`config.mk`:
```
export PLATFORM = asap7
export DESIGN_NAME = control_mdu_seq
export DESIGN_NICKNAME = d
export VERILOG_FILES = /design/src/rtl/control_mdu_seq.sv
export SDC_FILE = /design/constraint.sdc
export NUM_CORES = 1
export LEC_CHECK = 0
export ABC_AREA = 1
export BUFFER_PORTS_ARGS = -buffer_cell BUFx2_ASAP7_75t_R
export CORE_ASPECT_RATIO = 2
export CORE_MARGIN = 2
export CORE_UTILIZATION = 43
export CORNER = BC
export CTS_CLUSTER_DIAMETER = 8
export CTS_CLUSTER_SIZE = 28
export DETAILED_ROUTE_END_ITERATION = 8
export PLACE_DENSITY = 0.66
export SETUP_SLACK_MARGIN = 5.0
export SYNTH_ARGS = -nofsm -noshare
export SYNTH_HDL_FRONTEND = slang
export SYNTH_SLANG_ARGS = --single-unit
```
`constraint.sdc`:
```
# times in ps, capacitances in fF
create_clock -name clk -period 240 [get_ports clk]
set_input_delay 36 -clock clk [delete_from_list [all_inputs] [get_ports clk]]
set_output_delay 36 -clock clk [all_outputs]
set_load 2 [all_outputs]
```
`src/rtl/control_mdu_seq.sv`:
```
// ID-stage control unit for RV32IM: decodes into a registered ID/EX control bundle and
// sequences multi-cycle M-extension operations through a start/done/abort handshake.
module control_mdu_seq #(
    parameter int unsigned ALU_FUN_W   = 6,
    parameter bit          MDU_EN      = 1'b1,
    parameter int unsigned MDU_TIMEOUT = 64
) (
    input  logic                 clk,
    input  logic                 rst_n,
    input  logic                 instr_valid_ctl_i,
    input  logic [2:0]           instr_funct3_ctl_i,
    input  logic [6:0]           instr_funct7_ctl_i,
    input  logic [6:0]           instr_opcode_ctl_i,
    input  logic                 is_r_type_ctl_i,
    input  logic                 is_i_type_ctl_i,
    input  logic                 is_s_type_ctl_i,
    input  logic                 is_b_type_ctl_i,
    input  logic                 is_u_type_ctl_i,
    input  logic                 is_j_type_ctl_i,
    input  logic                 flush_ctl_i,
    input  logic                 stall_ex_ctl_i,
    input  logic                 mdu_done_ctl_i,
    output logic [1:0]           pc_sel_ctl_o,
    output logic                 op1sel_ctl_o,
    output logic [1:0]           op2sel_ctl_o,
    output logic [1:0]           wb_sel_ctl_o,
    output logic                 pc4_sel_ctl_o,
    output logic                 mem_wr_ctl_o,
    output logic                 cpr_en_ctl_o,
    output logic                 rf_en_ctl_o,
    output logic [ALU_FUN_W-1:0] alu_fun_ctl_o,
    output logic                 mdu_start_ctl_o,
    output logic [2:0]           mdu_op_ctl_o,
    output logic                 mdu_abort_ctl_o,
    output logic                 stall_id_ctl_o,
    output logic                 illegal_ctl_o,
    output logic                 mdu_timeout_ctl_o
);

    localparam int unsigned CNT_W = (MDU_TIMEOUT > 2) ? $clog2(MDU_TIMEOUT) : 1;
    localparam logic [CNT_W-1:0] CNT_MAX = CNT_W'(MDU_TIMEOUT - 1);

    localparam logic [6:0] OPC_OP     = 7'b0110011;
    localparam logic [6:0] OPC_IMM    = 7'b0010011;
    localparam logic [6:0] OPC_LOAD   = 7'b0000011;
    localparam logic [6:0] OPC_STORE  = 7'b0100011;
    localparam logic [6:0] OPC_BRANCH = 7'b1100011;
    localparam logic [6:0] OPC_JALR   = 7'b1100111;
    localparam logic [6:0] OPC_JAL    = 7'b1101111;
    localparam logic [6:0] OPC_LUI    = 7'b0110111;
    localparam logic [6:0] OPC_AUIPC  = 7'b0010111;

    localparam logic [5:0] ALU_ADD  = 6'b000000;
    localparam logic [5:0] ALU_SUB  = 6'b000001;
    localparam logic [5:0] ALU_SLL  = 6'b000010;
    localparam logic [5:0] ALU_SRL  = 6'b000100;
    localparam logic [5:0] ALU_SRA  = 6'b000110;
    localparam logic [5:0] ALU_OR   = 6'b001000;
    localparam logic [5:0] ALU_AND  = 6'b010000;
    localparam logic [5:0] ALU_XOR  = 6'b100000;
    localparam logic [5:0] ALU_SLT  = 6'b101001;
    localparam logic [5:0] ALU_SLTU = 6'b110001;

    typedef enum logic [0:0] {S_RUN, S_WAIT} state_e;

    typedef struct packed {
        logic [1:0]           pc_sel;
        logic                 op1sel;
        logic [1:0]           op2sel;
        logic [1:0]           wb_sel;
        logic                 pc4_sel;
        logic                 mem_wr;
        logic                 cpr_en;
        logic                 rf_en;
        logic [ALU_FUN_W-1:0] alu_fun;
    } ctrl_t;

    function automatic ctrl_t mk(input logic [1:0] pc, input logic o1, input logic [1:0] o2,
                                 input logic [1:0] wb, input logic p4, input logic mw,
                                 input logic cp, input logic rf, input logic [5:0] alu);
        ctrl_t c;
        c.pc_sel  = pc;
        c.op1sel  = o1;
        c.op2sel  = o2;
        c.wb_sel  = wb;
        c.pc4_sel = p4;
        c.mem_wr  = mw;
        c.cpr_en  = cp;
        c.rf_en   = rf;
        c.alu_fun = ALU_FUN_W'(alu);
        return c;
    endfunction

    // alt selects SUB/SRA over ADD/SRL
    function automatic logic [5:0] alu_code(input logic alt, input logic [2:0] f3);
        logic [5:0] a;
        a = ALU_ADD;
        casez ({alt, f3})
            4'b0000: a = ALU_ADD;
            4'b1000: a = ALU_SUB;
            4'b?001: a = ALU_SLL;
            4'b?010: a = ALU_SLT;
            4'b?011: a = ALU_SLTU;
            4'b?100: a = ALU_XOR;
            4'b0101: a = ALU_SRL;
            4'b1101: a = ALU_SRA;
            4'b?110: a = ALU_OR;
            4'b?111: a = ALU_AND;
            default: a = ALU_ADD;
        endcase
        return a;
    endfunction

    state_e           state_q, state_d;
    logic [CNT_W-1:0] cnt_q, cnt_d;
    logic             pend_q, pend_d;
    ctrl_t            ctrl_q, ctrl_d;
    logic             illegal_q, illegal_d;
    logic [2:0]       mdu_op_q, mdu_op_d;
    logic             timeout_q, timeout_d;
    logic             start_c, abort_c, stall_id_c;

    ctrl_t            dec;
    logic             dec_ok;
    logic             is_mop;
    logic             done_eff;

    logic [2:0] f3;
    logic [6:0] f7;
    assign f3 = instr_funct3_ctl_i;
    assign f7 = instr_funct7_ctl_i;

    // Combinational instruction decode (base ISA only; M-ops handled by the FSM)
    always_comb begin
        dec    = '0;
        dec_ok = 1'b0;
        is_mop = (instr_opcode_ctl_i == OPC_OP) && is_r_type_ctl_i && (f7 == 7'b0000001);
        case (instr_opcode_ctl_i)
            OPC_OP: begin
                if (is_r_type_ctl_i && ((f7 == 7'b0000000) ||
                    ((f7 == 7'b0100000) && ((f3 == 3'b000) || (f3 == 3'b101))))) begin
                    dec_ok = 1'b1;
                    dec    = mk(2'b00, 1'b0, 2'b11, 2'b01, 1'b0, 1'b0, 1'b0, 1'b1, alu_code(f7[5], f3));
                end
            end
            OPC_LOAD: begin
                if (is_i_type_ctl_i && (f3 != 3'b011) && (f3 != 3'b110) && (f3 != 3'b111)) begin
                    dec_ok = 1'b1;
                    dec    = mk(2'b00, 1'b0, 2'b01, 2'b00, 1'b0, 1'b0, 1'b0, 1'b1, ALU_ADD);
                end
            end
            OPC_IMM: begin
                if (is_i_type_ctl_i && ((f3 == 3'b001) ? (f7 == 7'b0000000) :
                    (f3 == 3'b101) ? ((f7 == 7'b0000000) || (f7 == 7'b0100000)) : 1'b1)) begin
                    dec_ok = 1'b1;
                    dec    = mk(2'b00, 1'b0, 2'b01, 2'b01, 1'b0, 1'b0, 1'b0, 1'b1,
                                alu_code((f3 == 3'b101) && f7[5], f3));
                end
            end
            OPC_JALR: begin
                if (is_i_type_ctl_i && (f3 == 3'b000)) begin
                    dec_ok = 1'b1;
                    dec    = mk(2'b10, 1'b0, 2'b01, 2'b01, 1'b1, 1'b0, 1'b0, 1'b1, ALU_ADD);
                end
            end
            OPC_STORE: begin
                if (is_s_type_ctl_i && ((f3 == 3'b000) || (f3 == 3'b001) || (f3 == 3'b010))) begin
                    dec_ok = 1'b1;
                    dec    = mk(2'b00, 1'b0, 2'b01, 2'b01, 1'b0, 1'b1, 1'b0, 1'b0, ALU_ADD);
                end
            end
            OPC_BRANCH: begin
                if (is_b_type_ctl_i && (f3 != 3'b010) && (f3 != 3'b011)) begin
                    dec_ok = 1'b1;
                    dec    = mk(2'b01, 1'b0, 2'b11, 2'b00, 1'b0, 1'b0, 1'b0, 1'b0, ALU_ADD);
                end
            end
            OPC_AUIPC: begin
                if (is_u_type_ctl_i) begin
                    dec_ok = 1'b1;
                    dec    = mk(2'b00, 1'b1, 2'b10, 2'b01, 1'b0, 1'b0, 1'b0, 1'b1, ALU_ADD);
                end
            end
            OPC_LUI: begin
                if (is_u_type_ctl_i) begin
                    dec_ok = 1'b1;
                    dec    = mk(2'b00, 1'b1, 2'b00, 2'b01, 1'b0, 1'b0, 1'b0, 1'b1, ALU_ADD);
                end
            end
            OPC_JAL: begin
                if (is_j_type_ctl_i) begin
                    dec_ok = 1'b1;
                    dec    = mk(2'b01, 1'b1, 2'b00, 2'b01, 1'b0, 1'b0, 1'b0, 1'b0, ALU_ADD);
                end
            end
            default: begin
                dec_ok = 1'b0;
            end
        endcase
    end

    assign done_eff = mdu_done_ctl_i | pend_q;

    // Next-state, bundle register and handshake control
    always_comb begin
        state_d    = state_q;
        cnt_d      = cnt_q;
        pend_d     = pend_q;
        ctrl_d     = ctrl_q;
        illegal_d  = illegal_q;
        mdu_op_d   = mdu_op_q;
        timeout_d  = timeout_q;
        start_c    = 1'b0;
        abort_c    = 1'b0;
        stall_id_c = 1'b0;
        case (state_q)
            S_RUN: begin
                stall_id_c = instr_valid_ctl_i && is_mop && MDU_EN && !flush_ctl_i;
                if (flush_ctl_i) begin
                    ctrl_d    = '0;
                    illegal_d = 1'b0;
                end else if (!stall_ex_ctl_i) begin
                    ctrl_d    = '0;
                    illegal_d = 1'b0;
                    if (instr_valid_ctl_i) begin
                        if (is_mop && MDU_EN) begin
                            start_c  = 1'b1;
                            mdu_op_d = f3;
                            cnt_d    = '0;
                            pend_d   = 1'b0;
                            state_d  = S_WAIT;
                        end else if (dec_ok) begin
                            ctrl_d = dec;
                        end else begin
                            illegal_d = 1'b1;
                        end
                    end
                end
            end
            S_WAIT: begin
                stall_id_c = 1'b1;
                if (flush_ctl_i) begin
                    abort_c    = 1'b1;
                    ctrl_d     = '0;
                    illegal_d  = 1'b0;
                    pend_d     = 1'b0;
                    stall_id_c = 1'b0;
                    state_d    = S_RUN;
                end else if (stall_ex_ctl_i) begin
                    pend_d = pend_q | mdu_done_ctl_i;
                end else if (done_eff) begin
                    ctrl_d     = mk(2'b00, 1'b0, 2'b00, 2'b11, 1'b0, 1'b0, 1'b0, 1'b1, ALU_ADD);
                    illegal_d  = 1'b0;
                    pend_d     = 1'b0;
                    stall_id_c = 1'b0;
                    state_d    = S_RUN;
                end else if (cnt_q == CNT_MAX) begin
                    abort_c    = 1'b1;
                    timeout_d  = 1'b1;
                    ctrl_d     = '0;
                    illegal_d  = 1'b0;
                    stall_id_c = 1'b0;
                    state_d    = S_RUN;
                end else begin
                    ctrl_d    = '0;
                    illegal_d = 1'b0;
                    cnt_d     = cnt_q + CNT_W'(1);
                end
            end
            default: begin
                state_d = S_RUN;
            end
        endcase
    end

    always_ff @(posedge clk or negedge rst_n) begin
        if (!rst_n) begin
            state_q   <= S_RUN;
            cnt_q     <= '0;
            pend_q    <= 1'b0;
            ctrl_q    <= '0;
            illegal_q <= 1'b0;
            mdu_op_q  <= 3'b000;
            timeout_q <= 1'b0;
        end else begin
            state_q   <= state_d;
            cnt_q     <= cnt_d;
            pend_q    <= pend_d;
            ctrl_q    <= ctrl_d;
            illegal_q <= illegal_d;
            mdu_op_q  <= mdu_op_d;
            timeout_q <= timeout_d;
        end
    end

    assign pc_sel_ctl_o      = ctrl_q.pc_sel;
    assign op1sel_ctl_o      = ctrl_q.op1sel;
    assign op2sel_ctl_o      = ctrl_q.op2sel;
    assign wb_sel_ctl_o      = ctrl_q.wb_sel;
    assign pc4_sel_ctl_o     = ctrl_q.pc4_sel;
    assign mem_wr_ctl_o      = ctrl_q.mem_wr;
    assign cpr_en_ctl_o      = ctrl_q.cpr_en;
    assign rf_en_ctl_o       = ctrl_q.rf_en;
    assign alu_fun_ctl_o     = ctrl_q.alu_fun;
    assign illegal_ctl_o     = illegal_q;
    assign mdu_op_ctl_o      = mdu_op_q;
    assign mdu_timeout_ctl_o = timeout_q;
    // Handshake strobes are held low while reset is asserted
    assign mdu_start_ctl_o   = start_c & rst_n;
    assign mdu_abort_ctl_o   = abort_c & rst_n;
    assign stall_id_ctl_o    = stall_id_c & rst_n;

endmodule

```
After elaboration in Yosys (flattened, before gate mapping)
Cells that the tools add are included.
Widths: inputs -> output; s select.
- logic and storage cells: 168
- bits in writable memories: 0
- memories: 0
- latch bits: 0
- bits of input ports: 29
- memory bits (read-only): 0
- bits in registers: 30
- add/subtract/negate cells: 1
- multipliers: 0
- reduce and logical (&&, ||, !) cells: 31
- equal/unequal tests: 40
- div/mod/pow operators: 0
- bitwise gates (word level): 8
- mux-type cells: 73
- $lt $le $gt $ge: 0
- shift-type cells: 0
- operators with widths (kind ; number):
    $pmux 17 s9 ; 1
    $mux 17 ; 8
    $pmux 6 s10 ; 2
    $mux 6 ; 8
    $mux 13 ; 3
    $mux 1 ; 38
    $pmux 17 s2 ; 1
    $mux 16 ; 2
    $mux 15 ; 2
    $eq 7x6->1 const B ; 4
    $eq 7x7->1 const B ; 3
    $eq 4x4->1 const B ; 4
    $ne 2x2->1 const B ; 8
    $logic_and 1x1->1 ; 15
    $reduce_and 5->1 ; 3
    $eq 7x5->1 const B ; 2
    $mux 14 ; 1
    $eq 3x3->1 const B ; 4
    $mux 12 ; 1
    $ne 3x3->1 const B ; 4
    $pmux 6 s2 ; 1
    $eq 4x3->1 const B ; 2
    $logic_not 4->1 ; 2
    $pmux 1 s2 ; 4
    19 further kinds ; 30

Logic depth before layout (Yosys ltp)
Gate-level depths: netlist of the first run.
- word-level depth: 13
- gate-level depth with buffers: 11

Least setup slack after synthesis of the first run
No wires, ideal clock.
- path kind: reg-to-reg
- start point: register cnt_q[0]
- end point: register cnt_q[2]
- data arrival time: 174.6 ps
- cell stages (with the launch flop): 9
- library setup time: 15.0 ps
- clock period less this slack: 189.7 ps
- required time: 225.0 ps
- path slack: 50.3 ps
- buffers on the path: 0
- path through: DFFASRHQNx1 > NOR2x1 > AND3x1 > NAND2x1 > NOR2x1 > AND2x2 > NOR2x2 > NAND2x1 > NAND2x1
- word-level cells in the longest chain between the ends: 6
- elaborated cells on any way between the ends: 9
- RTL lines (element ; RTL line ; RTL):
    start, declared ; 115 ; logic [CNT_W-1:0] cnt_q, cnt_d;
    start signal, assigned ; 287 ; cnt_q <= cnt_d;
    $add 6x1->6 ; 267 ; cnt_d = cnt_q + CNT_W'(1);
    $mux 6 ; 257 ; end else if (cnt_q == CNT_MAX) begin
    $mux 6 ; 251 ; end else if (done_eff) begin
    $mux 6 ; 249 ; end else if (stall_ex_ctl_i) begin
    $mux 6 ; 242 ; if (flush_ctl_i) begin
    $pmux 6 s2 ; 216 ; case (state_q)
Parallel ways exist; a longest one is shown, timed or not. The select of a mux whose other input is x is not followed.
A chain may end at the register's enable or synchronous reset.

Worst setup path after layout of the first run
- start point: register cnt_q[1]
- end point: output stall_id_ctl_o
- word-level cells in the longest chain between the ends: 7
- RTL lines (element ; RTL line ; RTL):
    $eq 6x6->1 ; 257 ;
    $mux 1 ; 257 ;
    $mux 1 ; 251 ;
    $mux 1 ; 249 ;
    $mux 1 ; 242 ;
    $pmux 1 s2 ; 216 ;
    $and 1x1->1 ; 311 ; assign stall_id_ctl_o = stall_id_c & rst_n;
    end, declared ; 35 ; output logic stall_id_ctl_o,
Every way passes these cells.

==> reports/results.txt, run 1 <==
Outcome -> complete, but fails checks
Failing checks -> setup timing
Drt total wl -> 732 microns
Post-route insts no fill -> 463
Detailed Route Iter0 Violations -> 25
Synth Flop Type -> DFFASRHQNx1
WP data required -> 204 ps
First-pass GRT wire length -> 1178 microns
Via-per-instance ratio -> 5.343
Mean Syn Cell Area -> 0.1189 sq um
Clk sink count -> 28
Drt drc -> 0
Final setup margin -> -9.958 ps
Total global routing overflow -> 0
Clock Tree Buf Depth -> 2
Core Util, Final -> 54.88%
Cts bufs inserted -> 3
Overall routing resource usage -> 5.211%
Max transition margin -> 82.32%
FILL cells -> 432
Pwr Total -> 0.0002608 W
Drt pass-1 iters -> 2
Synth warn -> 1
Worst hold slack -> 8.609 ps
# rows -> 46
Setup crit end kind -> output pin
Yosys top cell by area -> DFFASRHQNx1
Post-detail-place hpwl -> 630.4 microns
Synth Cell Area -> 34.25 sq um
Fin crit share -> 104.1%
Leak -> 22.27 nW
Worst-margin pin slew -> 56.57 ps
PD cells -> 6162 nW/um^2
Sequential share of the synthesized area -> 30.99%
Startpoint types -> flop
Post-synth ARST share -> 100.0%
I/O pin cnt -> 54
Worst skew pair latency -> 42 ps
Setup Viol. Count Final -> 2
Clk_skew -> 2.699 ps
DP Worst Slack -> 29.43 ps
Cells after Synth -> 288
H-tree depth -> 1
Vert. Die Dim -> 16.62 microns
Tightest Hold Check Type -> in2async
Gpl congestion -> 0.5313
CTS tree -> built
Full die area -> 171.4 sq um
Reg area -> 10.61 sq um
Chip Width -> 10.31 microns
Post-synth top area share -> 30.99%
Post-route ant nets -> 0
Maxcap violations -> 0
FMAX -> 4001 MHz
CTS root buf -> BUFx4
Final period demand of the worst path -> 250.0 ps
Distinct cells, synth -> 27
Initial Util -> 44.40%
Largest net degree at the start of global routing -> 17
Max-slew violation count -> 0
Port Buf Inserts -> 52
Share of cells above drive strength 1 -> 26.95%
#FFs+latches synth -> 28
Post-synth top cells -> NAND2x1 (50), INVx1 (46), NOR2x1 (33)
Post-Place Cells -> 456
RSZ-0062 raised after global routing -> true
VDD IR max -> 2345 uV
Vias -> 2474
Hold Violations, Final -> 0
# nets final -> 401
CTS clk-pin slew, worst paths -> 23 ps
Top cells by area, synth -> DFFASRHQNx1 (31%), NAND2x1 (13%), NOR2x1 (8.4%)
Layout area overhead -> 23.59%
Footprint of the multi-input gates -> 20.46 sq um
Start-to-end type of the worst setup path -> reg2out
Routed len/inst -> 1.581 microns
Worst R2R Setup Slack -> 38 ps
Vias in the first global route -> 2453
Worst EP arrival -> 214 ps
Crit Path Max Fanout -> 5
Core ar. -> 77.13 sq um
Antenna fix cells -> 0
Most common cell in the netlist -> NAND2x1
## state kept, by name, indices dropped and copies added, names as in the netlist
name / flops
wb_sel_ctl_o: 2
mdu_timeout_ctl_o: 1
alu_fun_ctl_o: 6
cnt_q: 6
state_q: 1
rf_en_ctl_o: 1
pc_sel_ctl_o: 2
mdu_op_ctl_o: 3
op2sel_ctl_o: 2
mem_wr_ctl_o: 1
pend_q: 1
op1sel_ctl_o: 1
illegal_ctl_o: 1
## logic make-up after synthesis
kind of cell | share of synthesized area, %
other cells | 0.2554
compound gates | 17.88
buf+inv | 9.025
flops | 30.99
simple gates | 41.85
## power by group
group          internal, W  total [W]  switching [W]
sequential        0.000105   0.000105    0.000000113
combinational    0.0000214  0.0000680      0.0000466
clock            0.0000327  0.0000880      0.0000554
total             0.000159   0.000261       0.000102
## placed cells by master, fill, tap and decap left out, drive strengths merged, types with 9 or more instances in the layout
cell,count
TIEHI,28
NOR2,39
AND3,16
INV,54
BUF,62
AO21,17
AOI21,11
NAND3,9
NAND2,54
OAI21,22
DFFASRHQN,28
AND2,10
## metal layers
layer	wire, microns	vias to the layer above	global-route usage (%)
M1	-	1036	-
M2	274	1302	10.62
M3	361	117	10.62
M4	65	19	2.124
M5	30	0	1.941
M6	0	0	0
M7	0	-	0
## stage by stage
step,area [sq um],TNS [ps]
final,42.33,-18.79
after global placement,41.66,0
after floorplan,35.43,0
after CTS,42.33,-19.23
after detailed placement,41.66,0
after global routing,42.33,-36.47
## worst max-delay path: stages, from the launching register on
cell and delay [ps]:
DFFASRHQNx1 48, NOR2x1 22, AND3x1 21, NAND2x1 14, NOR2x1 17, OAI21x1 14
NAND2x1 9, AOI21x1 10, BUFx3 15
## layout make-up
cell class | count | share of cell area, %
well taps | 92 | 6.338
tie cells | 29 | 2.997
repair buffers | 59 | 10.44
inverters | 53 | 5.925
flip-flops and latches | 28 | 25.08
clock inverters | 1 | 0.1722
multi-input cells | 198 | 48.33
clock buffers | 3 | 0.7234
## timing repair
item,in CTS,in global routing
setup buffers,2,0
pin swaps,2,0
endpoints found under the hold margin,12,0
gates resized for setup,3,0
setup endpoints to repair,2,2
hold buffers,1,0
## worst paths after layout
| path | to | depth (start not counted) | startpoint |
|---|---|---|---|
| hold reg to reg | cnt_q[5]$_DFFE_PN0P_ | 1 | cnt_q[5]$_DFFE_PN0P_ |
| max in group asynchronous | pc_sel_ctl_o[0]$_DFFE_PN0P_ | 3 | rst_n |
| hold / removal | mdu_op_ctl_o[2]$_DFFE_PN0P_ | 2 | rst_n |
| setup / recovery | stall_id_ctl_o | 8 | cnt_q[1]$_DFFE_PN0P_ |
| setup reg to reg | cnt_q[2]$_DFFE_PN0P_ | 8 | cnt_q[1]$_DFFE_PN0P_ |
| min in group clk | mdu_op_ctl_o[0]$_DFFE_PN0P_ | 2 | instr_funct3_ctl_i[0] |
(Power assumes the default switching activity.)
==> run 2: changes to the inputs <==
--- a/config.mk
+++ b/config.mk
@@ -14,8 +14,8 @@
 export CTS_CLUSTER_DIAMETER = 8
 export CTS_CLUSTER_SIZE = 28
 export DETAILED_ROUTE_END_ITERATION = 8
-export PLACE_DENSITY = 0.66
-export SETUP_SLACK_MARGIN = 5.0
+export PLACE_DENSITY = 0.7
+export RECOVER_POWER = 25
 export SYNTH_ARGS = -nofsm -noshare
 export SYNTH_HDL_FRONTEND = slang
 export SYNTH_SLANG_ARGS = --single-unit
==> run 2 against run 1 <==
  * The flow now finishes without violations
  * Hold slack got worse by 6.2 ps
  * Worst setup slack gained 11 ps
  * Maximum frequency grew 4.8%
  * Clock skew up 0.22 ps
  * Design area increased by 0.79%
  * Cell count is 0.86% higher
  * Wire length is 3.7% lower
  * Non-clock buffer count up 4
  * Clock power is essentially flat
  * Critical path type unchanged
  * Critical endpoint is now mdu_abort_ctl_o
  * Highest routed layer unchanged
==> reports/results.txt, run 2 (synthesis gave the netlist of run 1 again) <==
Core ar. -> 77.13 sq um (unchanged)
Gpl congestion -> 0.5329 (+0.30%)
Drt total wl -> 705 microns (-3.7%)
Routed len/inst -> 1.510 microns (-4.5%)
Footprint of the multi-input gates -> 20.46 sq um (unchanged)
I/O pin cnt -> 54 (unchanged)
Outcome -> finished, final reports clean
Layout area overhead -> 24.57%
M4 WL post-DR -> 50 microns (-23%)
R2r worst-path depth -> 8 (unchanged)
Highest-count cells in the layout ignoring fill and taps -> BUFx2 (52), NAND2x1 (50), INVx1 (45), NOR2x1 (33)
Crit Path Max Fanout -> 4 (-1)
Antenna fix cells -> 0 (unchanged)
Worst-margin pin slew -> 66.34 ps (+9.772 ps)
FILL cells -> 415 (-3.9%)
Vias in the first global route -> 2489 (+1.5%)
Final setup margin -> 1.459 ps (+11.42 ps)
CTS root buf -> BUFx4
Final period demand of the worst path -> 238.5 ps (-11.42 ps)
WP data required -> 204 ps (about the same)
Routed length on M3 -> 352 microns (-2.5%)
Vias -> 2472 (-0.081%)
Most common cell after layout, fill and taps aside -> BUFx2
First-pass GRT wire length -> 1166 microns (-1.0%)
Vert. Die Dim -> 16.62 microns (unchanged)
FMAX -> 4192 MHz (+4.8%)
Clk sink count -> 28 (unchanged)
Fin crit share -> 99.39% (-4.8 points)
Share of cells above drive strength 1 -> 27.73% (+0.78 points)
# rows -> 46 (unchanged)
Worst skew pair latency -> 42 ps (about the same)
Cts bufs inserted -> 3 (unchanged)
Start-to-end type of the worst setup path -> reg2out
DP Worst Slack -> 30.60 ps (+1.171 ps)
Hold Violations, Final -> 0 (unchanged)
Post-detail-place hpwl -> 609.1 microns (-3.4%)
Port Buf Inserts -> 52 (unchanged)
M2 wire length -> 278 microns (+1.5%)
Full die area -> 171.4 sq um (unchanged)
Clock Tree Buf Depth -> 2 (unchanged)
Max transition margin -> 79.27% (-3.1 points)
Post-route ant nets -> 0 (unchanged)
Startpoint types -> flop
RSZ-0062 raised after global routing -> true
Clk_skew -> 2.918 ps (+0.2191 ps)
Critical path, cell by cell -> NOR2x1, AND3x1, NAND2x1, NOR2x1, AO21x1, AND3x1, BUFx3
Setup Viol. Count Final -> 0 (-2)
Max-slew violation count -> 0 (unchanged)
H-tree depth -> 1 (unchanged)
# nets final -> 405 (+1.0%)
CTS clk-pin slew, worst paths -> 24 ps (about the same)
CTS tree -> built
Crit-path leading delay family -> simple AND/OR/NAND/NOR gates
Detailed Route Iter0 Violations -> 22 (-12%)
Overall routing resource usage -> 5.067% (-0.14 points)
Maxcap violations -> 0 (unchanged)
Chip Width -> 10.31 microns (unchanged)
Setup TNS Final -> 0 ps (+18.79 ps)
Cell depth of the worst setup path -> 7 (-1)
PD cells -> 6093 nW/um^2 (-1.1%)
Slowest CP cell -> DFFASRHQNx1
Setup crit end kind -> output pin
Drt drc -> 0 (unchanged)
Tightest Hold Check Type -> in2async
Pwr Total -> 0.0002600 W (-0.33%)
Worst EP arrival -> 203 ps (-11 ps)
Reg area -> 10.61 sq um (unchanged)
Initial Util -> 44.40% (unchanged)
Core Util, Final -> 55.31% (+0.43 points)
Worst path bufs/invs -> 1 (unchanged)
Crit-path max cell delay -> 48 ps (about the same)
Total global routing overflow -> 0 (unchanged)
Leak -> 22.81 nW (+2.4%)
Drt pass-1 iters -> 2 (unchanged)
VDD IR max -> 2596 uV (+11%)
Largest net degree at the start of global routing -> 22 (+5)
Via-per-instance ratio -> 5.293 (-0.94%)
==> run 2: cell types whose count changed in the layout (fill, tap and decap cells not counted) <==
cell,change
BUFx2,+1
BUFx3,+3
==> run 2: layout make-up <==
| class | count | share of cell area (%) |
|---|---|---|
| Multi-Input combinational cell | 198 | 47.95 |
| Tie cell | 29 | 2.973 |
| Inverter | 53 | 5.878 |
| Tap cell | 92 | 6.288 |
| Clock inverter | 1 | 0.1709 |
| Timing Repair Buffer | 63 | 11.14 |
| Clock buffer | 3 | 0.7177 |
| Sequential cell | 28 | 24.88 |
==> run 2: worst paths after layout <==
path                                             from                           end  slack (ps)
worst max-delay path             cnt_q[0]$_DFFE_PN0P_               mdu_abort_ctl_o           1
worst min-delay path                            rst_n   mdu_op_ctl_o[0]$_DFFE_PN0P_           2
worst max register to register      state_q$_DFF_PN0_          cnt_q[2]$_DFFE_PN0P_          38
worst min register to register   cnt_q[5]$_DFFE_PN0P_          cnt_q[5]$_DFFE_PN0P_          43
max in group asynchronous                       rst_n  alu_fun_ctl_o[2]$_DFFE_PN0P_         182
min in group clk                instr_funct3_ctl_i[1]   mdu_op_ctl_o[1]$_DFFE_PN0P_          16
==> run 2: repair_timing <==
item / CTS / global route
pin swaps: 3 / 1
setup buffers: 6 / 1
setup endpoints to repair: 2 / 2
hold endpoints to repair: 7 / 0
gates resized for setup: 2 / 1
hold buffers: 1 / 0
==> run 2: layer usage <==
| metal | global-route usage, % | up-vias | share of wire (%) |
|---|---|---|---|
| M4 | 1.685 | 19 | 7.1 |
| M1 | - | 1044 | - |
| M3 | 10.52 | 102 | 50 |
| M6 | 0 | 0 | 0 |
| M5 | 1.496 | 0 | 3.3 |
| M2 | 10.77 | 1307 | 39 |
| M7 | 0 | - | 0 |
==> run 2: report_power, final <==
| part | leakage, nW | internal [W] | switching (W) |
|---|---|---|---|
| logic | 19.6 | 0.0000209 | 0.0000462 |
| registers | 2.94 | 0.000105 | 0.000000113 |
| clock network | 0.277 | 0.0000327 | 0.0000554 |
| total | 22.8 | 0.000158 | 0.000102 |
==> run 2: through the flow <==
step	hold WS (ps)	instance area, sq um	std cells
floorplan	19.10	35.43	315
global placement	40.87	41.57	455
detailed placement	40.88	41.57	455
CTS	3.659	42.57	466
global route	4.806	42.66	467
finish	2.434	42.66	467
==> run 3: changes to the inputs <==
--- a/config.mk
+++ b/config.mk
@@ -5,7 +5,6 @@
 export SDC_FILE = /design/constraint.sdc
 export NUM_CORES = 1
 export LEC_CHECK = 0
-export ABC_AREA = 1
 export BUFFER_PORTS_ARGS = -buffer_cell BUFx2_ASAP7_75t_R
 export CORE_ASPECT_RATIO = 2
 export CORE_MARGIN = 2
@@ -14,7 +13,7 @@
 export CTS_CLUSTER_DIAMETER = 8
 export CTS_CLUSTER_SIZE = 28
 export DETAILED_ROUTE_END_ITERATION = 8
-export PLACE_DENSITY = 0.7
+export PLACE_DENSITY = 0.72
 export RECOVER_POWER = 25
 export SYNTH_ARGS = -nofsm -noshare
 export SYNTH_HDL_FRONTEND = slang
==> run 3 against run 2 <==
  * The run now ends with setup timing unresolved
  * Sequential share of layout area increased by 5.3 points
  * Register-to-register slack got worse by 9 ps
  * Critical path type unchanged
  * Synthesized cell count decreased by 25%
  * Clock skew decreased by 0.56 ps
==> reports/results.txt, run 3 <==
Largest net degree at the start of global routing -> 17 (-23%)
Crit Path Max Fanout -> 4 (unchanged)
Drt drc -> 0 (unchanged)
PD cells -> 7697 nW/um^2 (+26%)
Overall routing resource usage -> 5.685% (+0.62 points)
Setup crit end kind -> output pin
CTS root buf -> BUFx4
Core ar. -> 59.49 sq um (-23%)
Share of cells above drive strength 1 -> 33.66% (+5.9 points)
Highest-count cells in the layout ignoring fill and taps -> BUFx2 (52), INVx1 (46), DFFASRHQNx1 (28), TIEHIx1 (28), NOR2x1 (15)
Leak -> 18.81 nW (-18%)
Final setup margin -> -7.532 ps (-8.990 ps)
Chip Width -> 9.589 microns (-7.0%)
Gpl congestion -> 0.5180 (-2.8%)
Tightest Hold Check Type -> in2async
Initial Util -> 45.17% (+0.77 points)
Post-detail-place hpwl -> 565.9 microns (-7.1%)
Grt peak-use layer -> M3
Top cells by area, synth -> DFFASRHQNx1 (40%), INVx1 (7.5%), NOR2x1 (5.2%)
I/O pin cnt -> 54 (unchanged)
Mean Syn Cell Area -> 0.1238 sq um (+4.1%)
Sw Pwr -> 0.00009620 W (-5.4%)
H-tree depth -> 1 (unchanged)
Synth Flop Type -> DFFASRHQNx1
# rows -> 40 (-13%)
Yosys top cell by area -> DFFASRHQNx1
Clk_skew -> 2.355 ps (-0.5629 ps)
VDD IR max -> 6316 uV (+140%)
Fin crit share -> 103.1% (+3.7 points)
Dpl cell area -> 34.00 sq um (-18%)
Setup TNS Final -> -10.57 ps (-10.57 ps)
Clk sink count -> 28 (unchanged)
Clock Tree Buf Depth -> 2 (unchanged)
Antenna fix cells -> 0 (unchanged)
Worst path bufs/invs -> 1 (unchanged)
M2 global-route usage -> 9.533% (-1.2 points)
Failing checks -> setup timing
CTS clk-pin slew, worst paths -> 22 ps (about the same)
Sequential share of the synthesized area -> 39.50% (+8.5 points)
Clk pwr share -> 32.4% (-1.5 points)
Hold Violations, Final -> 0 (unchanged)
Most common cell after layout, fill and taps aside -> BUFx2
CTS tree -> built
Register share of total power -> 43.8% (+3.5 points)
Slowest CP cell -> DFFASRHQNx1
Pwr Total -> 0.0002711 W (+4.3%)
Startpoint types -> flop
Final period demand of the worst path -> 247.5 ps (+8.990 ps)
Distinct cells, synth -> 33 (+22%)
Routed len/inst -> 1.741 microns (+15%)
Crit-path max cell delay -> 52 ps (+4 ps)
Post-route cell area -> 35.23 sq um (-17%)
RSZ-0062 raised after global routing -> true
GRT M3 Usage -> 13.48% (+3.0 points)
Worst skew pair latency -> 42 ps (about the same)
Detailed Route Iter0 Violations -> 47 (+110%)
FMAX -> 4040 MHz (-3.6%)
Port Buf Inserts -> 52 (unchanged)
Cells after Synth -> 217 (-25%)
Cts bufs inserted -> 3 (unchanged)
Via-per-instance ratio -> 5.790 (+9.4%)
Max-slew violation count -> 0 (unchanged)
Post-synth top cells -> INVx1 (46), DFFASRHQNx1 (28), NOR2x1 (16)
Synth Cell Area -> 26.87 sq um (-22%)
Most common cell in the netlist -> INVx1
Post-route ant nets -> 0 (unchanged)
Crit path top cell by count -> OA21x2
Maxcap violations -> 0 (unchanged)
Post-synth ARST share -> 100.0% (unchanged)
Full die area -> 145.5 sq um (-15%)
FILL cells -> 364 (-12%)
Setup Viol. Count Final -> 2 (+2)
Max transition margin -> 83.10% (+3.8 points)
Vert. Die Dim -> 15.18 microns (-8.7%)
Layout area overhead -> 31.09%
Crit-path leading delay family -> simple AND/OR/NAND/NOR gates
Synth warn -> 1 (unchanged)
WP data required -> 204 ps (about the same)
# nets final -> 336 (-17%)
Drt pass-1 iters -> 3 (+1)
Comb pwr share -> 23.9% (-1.9 points)
Total global routing overflow -> 0 (unchanged)
Int Pwr -> 0.0001749 W (+11%)
Worst EP arrival -> 212 ps (+9 ps)
#FFs+latches synth -> 28 (unchanged)
GR Util M4 -> 2.247% (+0.56 points)
Fraction of power spent switching nets -> 35.48% (-3.6 points)
Worst-margin pin slew -> 54.08 ps (-12.27 ps)
Post-synth top area share -> 39.50% (+8.5 points)
Critical path, cell by cell -> OR4x1, OR3x1, AND3x1, OA21x2, OA21x2, BUFx3
Vias in the first global route -> 2188 (-12%)
Vias -> 2235 (-9.6%)
Outcome -> complete, but fails checks
First-pass GRT wire length -> 1062 microns (-8.9%)
Drt total wl -> 672 microns (-4.7%)
Start-to-end type of the worst setup path -> reg2out
## run 3: per-stage QoR
stage,cells,setup WS [ps],util (%),hold WS [ps]
6_report,386,-7.532,59.22,11.52
5_1_grt,386,-13.55,59.22,12.04
4_1_cts,383,-11.13,58.70,10.61
3_5_place_dp,373,14.26,57.16,38.79
3_3_place_gp,373,15.22,57.16,38.88
2_1_floorplan,244,39.22,-,19.10
## run 3: path summary, 6_finish.rpt
path,slack [ps],startpoint,depth (start not counted),endpoint
max,-8,cnt_q[2]$_DFFE_PN0P_,6,stall_id_ctl_o
min,12,rst_n,2,alu_fun_ctl_o[0]$_DFFE_PN0P_
max reg2reg,30,state_q$_DFF_PN0_,6,alu_fun_ctl_o[2]$_DFFE_PN0P_
min reg2reg,39,op2sel_ctl_o[0]$_DFFE_PN0P_,1,op2sel_ctl_o[0]$_DFFE_PN0P_
max in group asynchronous,211,rst_n,2,cnt_q[1]$_DFFE_PN0P_
min in group clk,12,instr_funct3_ctl_i[2],2,mdu_op_ctl_o[2]$_DFFE_PN0P_
## run 3: cells by family (layout without fill, tap and decap cells)
logic type / after synthesis / after routing / synth area share, %
buffers and inverters: 54 / 116 / 9.767
DFF: 28 / 28 / 39.50
xor gates and xnor gates: 1 / 1 / 0.6511
other: 2 / 29 / 0.3256
and+or+nand+nor: 82 / 82 / 28.97
AOI/OAI and AO/OA: 50 / 50 / 20.78
## run 3: cell type report
type                            count  area, sq um  area share, %
Clock buffer                        3       0.3062         0.8692
Clock inverter                      1      0.07290         0.2070
Timing Repair Buffer               66        5.016          14.24
Sequential cell                    28        10.61          30.13
Multi-Input combinational cell    133        13.60          38.62
Tap cell                           80        2.333          6.623
Inverter                           46        2.012          5.712
Tie cell                           29        1.268          3.601
## run 3: worst reg2reg max path: cells and delay by family (launching register included)
family	cells	stage delay [ps]
AO/OA/AOI/OAI	1	13
AND/OR/NAND/NOR	4	109
flip-flops	1	61
buffers and inverters	1	16
## run 3: power groups by stage
stage               Sequential, W   Clock, W  Combinational, W
floorplan                0.000123          0         0.0000380
global placement         0.000123          0         0.0000595
detailed placement       0.000123          0         0.0000599
CTS                      0.000119  0.0000896         0.0000629
global route             0.000119  0.0000938         0.0000682
finish                   0.000119  0.0000878         0.0000647
## run 3: per-layer routing
layer	wire, microns	part of all wire [%]
M2	207	31
M3	384	57
M4	54	8.0
M5	25	3.7
M6	0	0
M7	0	0
## run 3: what timing repair did
action	4_1_cts	5_1_grt
setup buffers	5	3
hold buffers	1	0
resized for setup	2	1
pin swaps	4	0
endpoints found under the setup margin	2	2
hold endpoints to repair	12	0
